`src/rtl/sqrt_arb_pkg.sv`:
```
// ---------------------------------------------------------------------------
// sqrt_arb_pkg
//   Shared definitions for the square-root sharing arbiter.
//   - SQRT_DW / SQRT_QW : radicand and root widths of the shared sqrt unit
//   - out_state_t       : state of the one-entry registered result stage
//   - rr_next()         : round-robin pointer advance, wrapping modulo nreq
// ---------------------------------------------------------------------------
package sqrt_arb_pkg;

   localparam int SQRT_DW = 16;
   localparam int SQRT_QW = 8;

   typedef enum logic {
      EMPTY = 1'b0,
      FULL  = 1'b1
   } out_state_t;

   // Priority moves to the requester just after the one that was granted.
   function automatic int unsigned rr_next(input int unsigned ptr,
                                           input int unsigned nreq);
      return (ptr + 1 >= nreq) ? 0 : ptr + 1;
   endfunction

endpackage

```
`src/rtl/squareroot_AHSQR_k14.sv`:
```
// ---------------------------------------------------------------------------
// squareroot_AHSQR_k14
//   Combinational 16-bit square-root unit.
//   Ports:
//     R        in  16  radicand
//     final_op out  8  root, floor(sqrt(R)); 65535 -> 255, 0 -> 0
//   Digit-by-digit restoring recurrence, unrolled over the 8 root bits.
// ---------------------------------------------------------------------------
module squareroot_AHSQR_k14
   import sqrt_arb_pkg::*;
(
   input  logic [SQRT_DW-1:0] R,
   output logic [SQRT_QW-1:0] final_op
);

   logic [17:0]        rem;
   logic [17:0]        trial;
   logic [SQRT_QW-1:0] root;

   always_comb begin
      rem   = '0;
      trial = '0;
      root  = '0;
      for (int i = SQRT_QW - 1; i >= 0; i--) begin
         // Bring down the next radicand bit pair and try root digit 1.
         rem   = {rem[15:0], R[2*i +: 2]};
         trial = {8'd0, root, 2'b01};
         if (rem >= trial) begin
            rem  = rem - trial;
            root = {root[SQRT_QW-2:0], 1'b1};
         end else begin
            root = {root[SQRT_QW-2:0], 1'b0};
         end
      end
      final_op = root;
   end

endmodule

```
`src/rtl/sqrt_share_arbiter.sv`:
```
// ---------------------------------------------------------------------------
// sqrt_share_arbiter
//   Shares one combinational square-root unit among NREQ requesters with
//   round-robin arbitration and a one-entry registered result stage.
//   Ports:
//     clk, rst    clock (rising edge), synchronous active-high reset
//     req_valid   per-requester radicand valid
//     req_data    packed radicands, lane i = req_data[i*DW +: DW]
//     req_ready   one-hot grant, combinational
//     rsp_valid   result valid
//     rsp_data    root of the accepted radicand
//     rsp_id      requester index of rsp_data
//     rsp_ready   downstream accepts the result
//     accept_cnt  total accepted requests, wraps modulo 2^32
//   Build option: define SQRT_ARB_FIXED_PRIO_EN for fixed priority (lowest
//   index wins, no rotating pointer).
//
//   Handshake: a transfer happens on a rising edge where valid and ready are
//   both 1. A requester holds valid and data stable until it sees ready; the
//   result stage holds rsp_valid/rsp_data/rsp_id stable until rsp_ready.
// ---------------------------------------------------------------------------
module sqrt_share_arbiter
   import sqrt_arb_pkg::*;
#(
   parameter int NREQ = 4,
   parameter int DW   = SQRT_DW,
   parameter int QW   = SQRT_QW,
   parameter int IDW  = $clog2(NREQ)
)(
   input  logic               clk,
   input  logic               rst,
   input  logic [NREQ-1:0]    req_valid,
   input  logic [NREQ*DW-1:0] req_data,
   output logic [NREQ-1:0]    req_ready,
   output logic               rsp_valid,
   output logic [QW-1:0]      rsp_data,
   output logic [IDW-1:0]     rsp_id,
   input  logic               rsp_ready,
   output logic [31:0]        accept_cnt
);

   out_state_t     state;
   out_state_t     state_next;
   logic           can_accept;
   logic           accept;
   logic           grant_found;
   logic [IDW-1:0] grant_idx;
   logic [DW-1:0]  sqrt_in;
   logic [QW-1:0]  sqrt_out;
   int             cand;

`ifndef SQRT_ARB_FIXED_PRIO_EN
   logic [IDW-1:0] ptr;
`endif

   // Grant search: first valid lane starting at ptr (or at 0 with fixed
   // priority), wrapping around the requester set.
   always_comb begin
      grant_found = 1'b0;
      grant_idx   = '0;
      cand        = 0;
      for (int k = 0; k < NREQ; k++) begin
`ifdef SQRT_ARB_FIXED_PRIO_EN
         cand = k;
`else
         cand = int'(ptr) + k;
         if (cand >= NREQ) cand = cand - NREQ;
`endif
         if (!grant_found && req_valid[cand]) begin
            grant_found = 1'b1;
            grant_idx   = IDW'(cand);
         end
      end
   end

   // State register.
   always_ff @(posedge clk) begin
      if (rst) state <= EMPTY;
      else     state <= state_next;
   end

   // Next-state logic.
   always_comb begin
      state_next = state;
      case (state)
         EMPTY:   state_next = accept ? FULL : EMPTY;
         FULL:    state_next = (rsp_ready && !accept) ? EMPTY : FULL;
         default: state_next = EMPTY;
      endcase
   end

   // Output logic. Reset suppresses any grant in the reset cycle.
   always_comb begin
      rsp_valid  = (state == FULL);
      can_accept = (state == EMPTY) || rsp_ready;
      accept     = can_accept && grant_found && !rst;
      req_ready  = accept ? (NREQ'(1) << grant_idx) : '0;
   end

   // Single shared sqrt unit fed by the granted lane.
   assign sqrt_in = req_data[int'(grant_idx)*DW +: DW];

   squareroot_AHSQR_k14 u_sqrt (
      .R        (sqrt_in),
      .final_op (sqrt_out)
   );

   // Result register and accept counter.
   always_ff @(posedge clk) begin
      if (rst) begin
         rsp_data   <= '0;
         rsp_id     <= '0;
         accept_cnt <= '0;
      end else if (accept) begin
         rsp_data   <= sqrt_out;
         rsp_id     <= grant_idx;
         accept_cnt <= accept_cnt + 32'd1;
      end
   end

`ifndef SQRT_ARB_FIXED_PRIO_EN
   // Priority rotates only on accept; idle cycles leave it in place.
   always_ff @(posedge clk) begin
      if (rst)         ptr <= '0;
      else if (accept) ptr <= IDW'(rr_next(32'(grant_idx), NREQ));
   end
`endif

endmodule

```
`config.mk`:
```
export PLATFORM = asap7
export DESIGN_NAME = sqrt_share_arbiter
export DESIGN_NICKNAME = d
export VERILOG_FILES = /design/src/rtl/sqrt_arb_pkg.sv /design/src/rtl/squareroot_AHSQR_k14.sv /design/src/rtl/sqrt_share_arbiter.sv
export SDC_FILE = /design/constraint.sdc
export NUM_CORES = 1
export LEC_CHECK = 0
export ABC_AREA = 1
export BUFFER_PORTS_ARGS = -buffer_cell BUFx2_ASAP7_75t_R
export CAP_MARGIN = 5
export CORE_MARGIN = 1
export CORE_UTILIZATION = 59
export CORNER = BC
export DETAILED_ROUTE_END_ITERATION = 6
export GPL_ROUTABILITY_DRIVEN = 0
export PLACE_DENSITY_LB_ADDON = 0.15
export SYNTH_ARGS = -nofsm -noshare
export SYNTH_HDL_FRONTEND = slang
export SYNTH_SLANG_ARGS = --single-unit
export TNS_END_PERCENT = 50
```
`constraint.sdc`:
```
# times in ps, capacitances in fF
create_clock -name clk -period 1010 [get_ports clk]
set_input_delay 0 -clock clk [delete_from_list [all_inputs] [get_ports clk]]
set_output_delay 0 -clock clk [all_outputs]
set_load 0.5 [all_outputs]
```
---- Yosys cells after proc, flatten, opt, wreduce, memory -nomap -nowiden ----
Index checks and enable logic that the tools add are counted.
word-level totals
  flip-flop bits (word level) ............. 45
  bits of input ports ..................... 71
  word-level logic and storage cells ...... 97
cells by class
  add/sub/neg operators ................... 16
  order comparisons ....................... 17
  shifts and indexed selects .............. 2
  mux-type cells .......................... 44
  bitwise gates (word level) .............. 1
  reductions and logical operators ........ 12
operators by type and width
  operator               number
  $lt 32x4->1 const B    4
  $mux 32                4
  $mux 16                7
  $shiftx 64x7->16       1
  $add 32x1->32 const B  1
  $mux 1                 22
  $ge 18x3->1            1
  $ge 18x4->1            1
  $ge 18x5->1            1
  $ge 18x6->1            1
  $ge 18x7->1            1
  $ge 18x8->1            1
  $ge 18x9->1            1
  $sub 16x3->16          1
  $sub 16x4->16          1
  $sub 16x5->16          1
  $sub 16x6->16          1
  $sub 16x7->16          1
  $sub 16x8->16          1
  $ge 3x3->1 const B     4
  $sub 3x3->4 const B    3
  $mux 2                 5
  $bmux 1 s2             4
  $add 2x1->3 const B    2
  other kinds (12)       22

---- Longest topological paths before layout ----
  word-level depth ........................ 32
  gate-level depth with buffers ........... 50
  depth with buffers taken out ............ 46

---- Modules after synthesis ----
Synthesis repeated with hierarchy kept, for this count alone.
unflattened totals
  cell total of the unflattened synthesis .. 874
  area total of the unflattened synthesis .. 91.854 µm²
modules (own cells, without submodules)
  module                instances  cells an instance  area each (µm²)  sequential area each (µm²)
  sqrt_share_arbiter    1          550                58.684           13.122
  squareroot_AHSQR_k14  1          324                33.170           0.000

---- Worst setup path after synthesis ----
OpenSTA, ideal clock, no wires.
  path type ............................... register to register
  start point ............................. reg ptr[0]
  end point ............................... reg rsp_data[0]
  setup time .............................. 15.4 ps
  arrival ................................. 805.2 ps
  path slack .............................. 189.3 ps
  stages on the path, launching flop included .. 47
  buffers on the path ..................... 3
  clock period less this slack ............ 820.7 ps
  cells stage by stage .................... DFFHQNx1 INVx2 NOR2x1 NOR2x2 NOR2x1 NOR2x1 NAND2x1 NOR2x1 AOI21x1 BUFx6f OAI21x1 NAND2x1 NOR2x2 INVx1 NOR2x1 NOR2x2 INVx3 NOR2x2 [... 11 more ...] NAND2x2 XOR2x2 NAND2x1 OAI21x1 BUFx6f AOI21x1 INVx1 OAI21x1 AOI21x1 OAI21x1 BUFx6f OAI21x1 OAI21x1 INVx1 OAI21x1 OAI21x1 AOI21x1 AOI21x1
on the way
  word-level cells in the longest chain between the ends .. 32
ends and longest elaborated chain
  item                                                  line                       text
  start: declaration                                    sqrt_share_arbiter.sv:53   logic [IDW-1:0] ptr;
  start signal: assignment                              sqrt_share_arbiter.sv:125  else if (accept) ptr <= IDW'(rr_next(32'(grant_idx), NREQ));
  branches (longest 32 deep; another with $sub 3x3->4)  n/a
  end signal: assignment                                sqrt_share_arbiter.sv:115  rsp_data <= sqrt_out;
  end: declaration                                      sqrt_share_arbiter.sv:36   output logic [QW-1:0] rsp_data,
Several ways; the timed one is not identified. The select of a mux whose other input is x is not followed.
A chain may end at the register's enable or synchronous reset.

---- Worst setup path after layout ----
Ends and elaborated chain as after synthesis.

==> results summary <==
The count of warnings emitted by yosys came out at 1. Registers take 13.1 sq um. The final critical path time including I/O delays and setup came out at 968 ps. The average wire per cell in the routed design came out at around 1.7 microns.

Setup repair after global routing left no endpoint under its margin. The max-cap check violation count came out at 0. The pin count of the biggest net entering global routing came out at 27. The most prevalent standard cell on the critical path is OAI21x1. The post-synthesis compound-gate area fraction came out at 33.8%. After detailed routing, the number of vias per cell comes to 6.66. The number of buffers added by the clock tree synthesis step came out at 5. STA classifies the critical path endpoint as a register. The delay contributed by the slowest stage of the critical path is 60 ps. The sum of M3 wire segment lengths after detailed routing came out at roughly 900 microns. The synthesized netlist devotes under 10% of its cell area to XOR and XNOR gates. Summing all multi-input logic gate instances after layout gives 69.9 sq um. In this run the count of I/O pins placed on the die edge is 118. The average footprint of a synthesized cell came out at 0.105 sq um. The area inside the core boundary is 156 sq um. The biggest fanout along the worst timing path came out at 23. Once the floorplan was initialized, standard cells occupied 59.8% of the core. The flip-flop and latch count after synthesis is 45. The share of the synthesized area in the top cell type came out at 14.1%. The count of cell types in the netlist came out at 31.

The startpoint identified for the worst register-to-register timing path is ptr[0]. In this run the worst hold path is classified as in2reg. The final wirelength came out at 1860 microns. The total congestion overflow after global routing came out at 0. From left edge to right edge, the die measures 14.6 microns. The run finished with clean final reports. The via count is between 7000 and 8000.

The final setup skew is 2.74 ps. The residual antenna-violating net count after detailed routing came out at 0. The count of input and output buffers came out at 117. The number of nets in the final layout came out at 1092.

On the critical path, the stage with the largest delay is an instance of DFFHQNx2. In this run, the number of DRC markers left after iteration 0 of detailed routing was 101. The die height came out at 14.6 microns. The count of endpoints failing hold in the final timing report came out at 0.

Setup violations remaining at the end of the flow were counted as 0. The count of H-tree levels built during CTS came out at 2. The count of buffering cells on the critical path with inverters included is 8. The simple logic cell fraction of the synthesized area is between 30% and 40%. The worst-skew pair later-pin latency is 44 ps. In this run the deepest clock path goes through 2 buffers. In the post-synthesis netlist, the cell with the most instances is INVx1. The clock-pin slew on the worst setup and hold paths came out at 23 ps. The number of inserted diodes is 0. The commonest register cell after synthesis is DFFHQNx1. In the synthesized netlist, the number of instances is 888. The number of nets produced by synthesis is 959. In this run the worst setup path begins at ptr[0]. The worst hold path begins at rst. DFFHQNx1 takes more of the synthesized area than any other cell. Of the cells placed in the final design, the portion with a size suffix greater than 1 is 31.1%.

The total die area is ~210 sq um. By startpoint and endpoint, the worst setup path is classified as reg2reg. The via count of the first global-routing pass is a little under 7000. The floorplan has 46 rows. The root buffer selected by CTS is BUFx4. The synthesized-area fraction occupied by adder cells is 0.141%. The global router's overall resource usage came out at between 10% and 20%. The number of fill cells is 908. The main combinational cell family by area after synthesis is simple AND/OR/NAND/NOR gates.

Sorting the synthesized cells by how often they occur yields 144 x INVx1, 113 x NAND2x1, 112 x NOR2x1, 95 x AOI21x1, 94 x OAI21x1. The wire length the detailed router placed on M2 is 712 microns. After synthesis, flip-flops and latches occupy between 10% and 20% of the total area. The slew at the pin closest to its max-slew limit came out at about 140 ps.

The M4 wire length is approximately 190 microns. The critical path arrival is 1011 ps. The wire length of the first global-routing pass came out at 3110 microns.

The maximum clock frequency is 1030 MHz. The remaining design rule violation count is 0. From synthesis to final layout, the design area changed by 14.1%. The ratio of final minimum period to clock period came out at 95.8%. The first detailed-routing pass ran for 4 iterations. The normalized max-slew margin came out at 56.5%. The half-perimeter wire length of the detailed placement result came out at 1560 microns. The mapped netlist covers ~93 sq um. By area the synthesized netlist is led by DFFHQNx1 14%, AOI21x1 12%, OAI21x1 12%. The number of max-slew violations in the final report came out at 0. The kind of cell with the highest combined delay along the critical path is simple AND/OR/NAND/NOR gates. The fraction of the core area covered by cells at the end of the flow came out at roughly 70%. The CTS tree is done. STA classifies the critical path startpoint as a register. The fraction of registers with async set or reset after synthesis came out at 0%. The data required time of the worst path is 1054 ps. The number of clock sinks seen by CTS came out at between 40 and 50.
## placed cells by master (no fill, tap or decap), types with 13 or more instances in the layout
master and count:
BUFx3 29, AND3x1 34, NAND2x1 113, AOI21x1 95
INVx1 144, AO21x1 35, NOR2x1 112, AND2x2 38
DFFHQNx1 44, OA21x2 45, BUFx2 122, NAND2x2 13
OAI21x1 94, XOR2x2 29, NAND3x1 14
## layer usage
metal  track usage [%]  share of wire [%]
M2                24.7                 38
M3                22.5                 49
M4                3.81                 10
M5                1.33                2.0
M6                   0                  0
M7                   0                  0
## cells by family after synthesis
group	Yosys count
AOI/OAI and AO/OA	283
xor gates and xnor gates	32
adders and majority gates	1
buffers and inverters	182
DFF	45
and+or+nand+nor	345
## metrics by stage
step | instances | setup WS, ps | setup TNS, ps | hold slack, ps | instance area, sq um
after floorplan | 888 | 189 | 0 | 4.83 | 93.0
after global placement | 1081 | -7.85 | -7.85 | 25.0 | 102
after detailed placement | 1081 | -29.1 | -29.1 | 24.5 | 102
after CTS | 1100 | 29.0 | 0 | 4.10 | 105
after global routing | 1114 | 0.431 | 0 | 4.43 | 106
final | 1114 | 42.5 | 0 | 4.75 | 106
## worst reg2reg max path, delay by kind of cell (launching register included)
kind | cells | stage delay [ps]
compound gates | 16 | 309
flops | 1 | 60
simple gates | 23 | 391
xor+xnor | 1 | 29
buf+inv | 8 | 177
## final timing paths
check        slack [ps]  depth (start not counted)        endpoint
max                  42                         48     rsp_data[0]
min                   5                          4  accept_cnt[19]
max reg2reg          42                         48     rsp_data[0]
min reg2reg          40                          1   accept_cnt[1]
## what timing repair did
action | in CTS | in global routing
endpoints found under the setup margin | 1 | 1
setup buffers | 6 | 14
gates resized for setup | 0 | 1
pin swaps | 1 | 4
hold endpoints to repair | 13 | 0
hold buffers | 5 | 0
## final cells by class
cell class,instances,share of cell area [%]
sequential,45,12.4
inverter,150,6.30
clock inverter,2,0.398
multi-input combinational,661,65.8
timing repair buffer,158,11.7
tap,92,2.53
clock buffer,6,0.892
## flip-flops by register name, indices dropped and copies added, names as in the netlist
name	cells
rsp_data	8
rsp_valid	1
accept_cnt	32
rsp_id	2
ptr	2
Power is left out: the tool's default activity adds up to more than one toggle a clock period on the data nets, which glitch-free logic cannot reach.
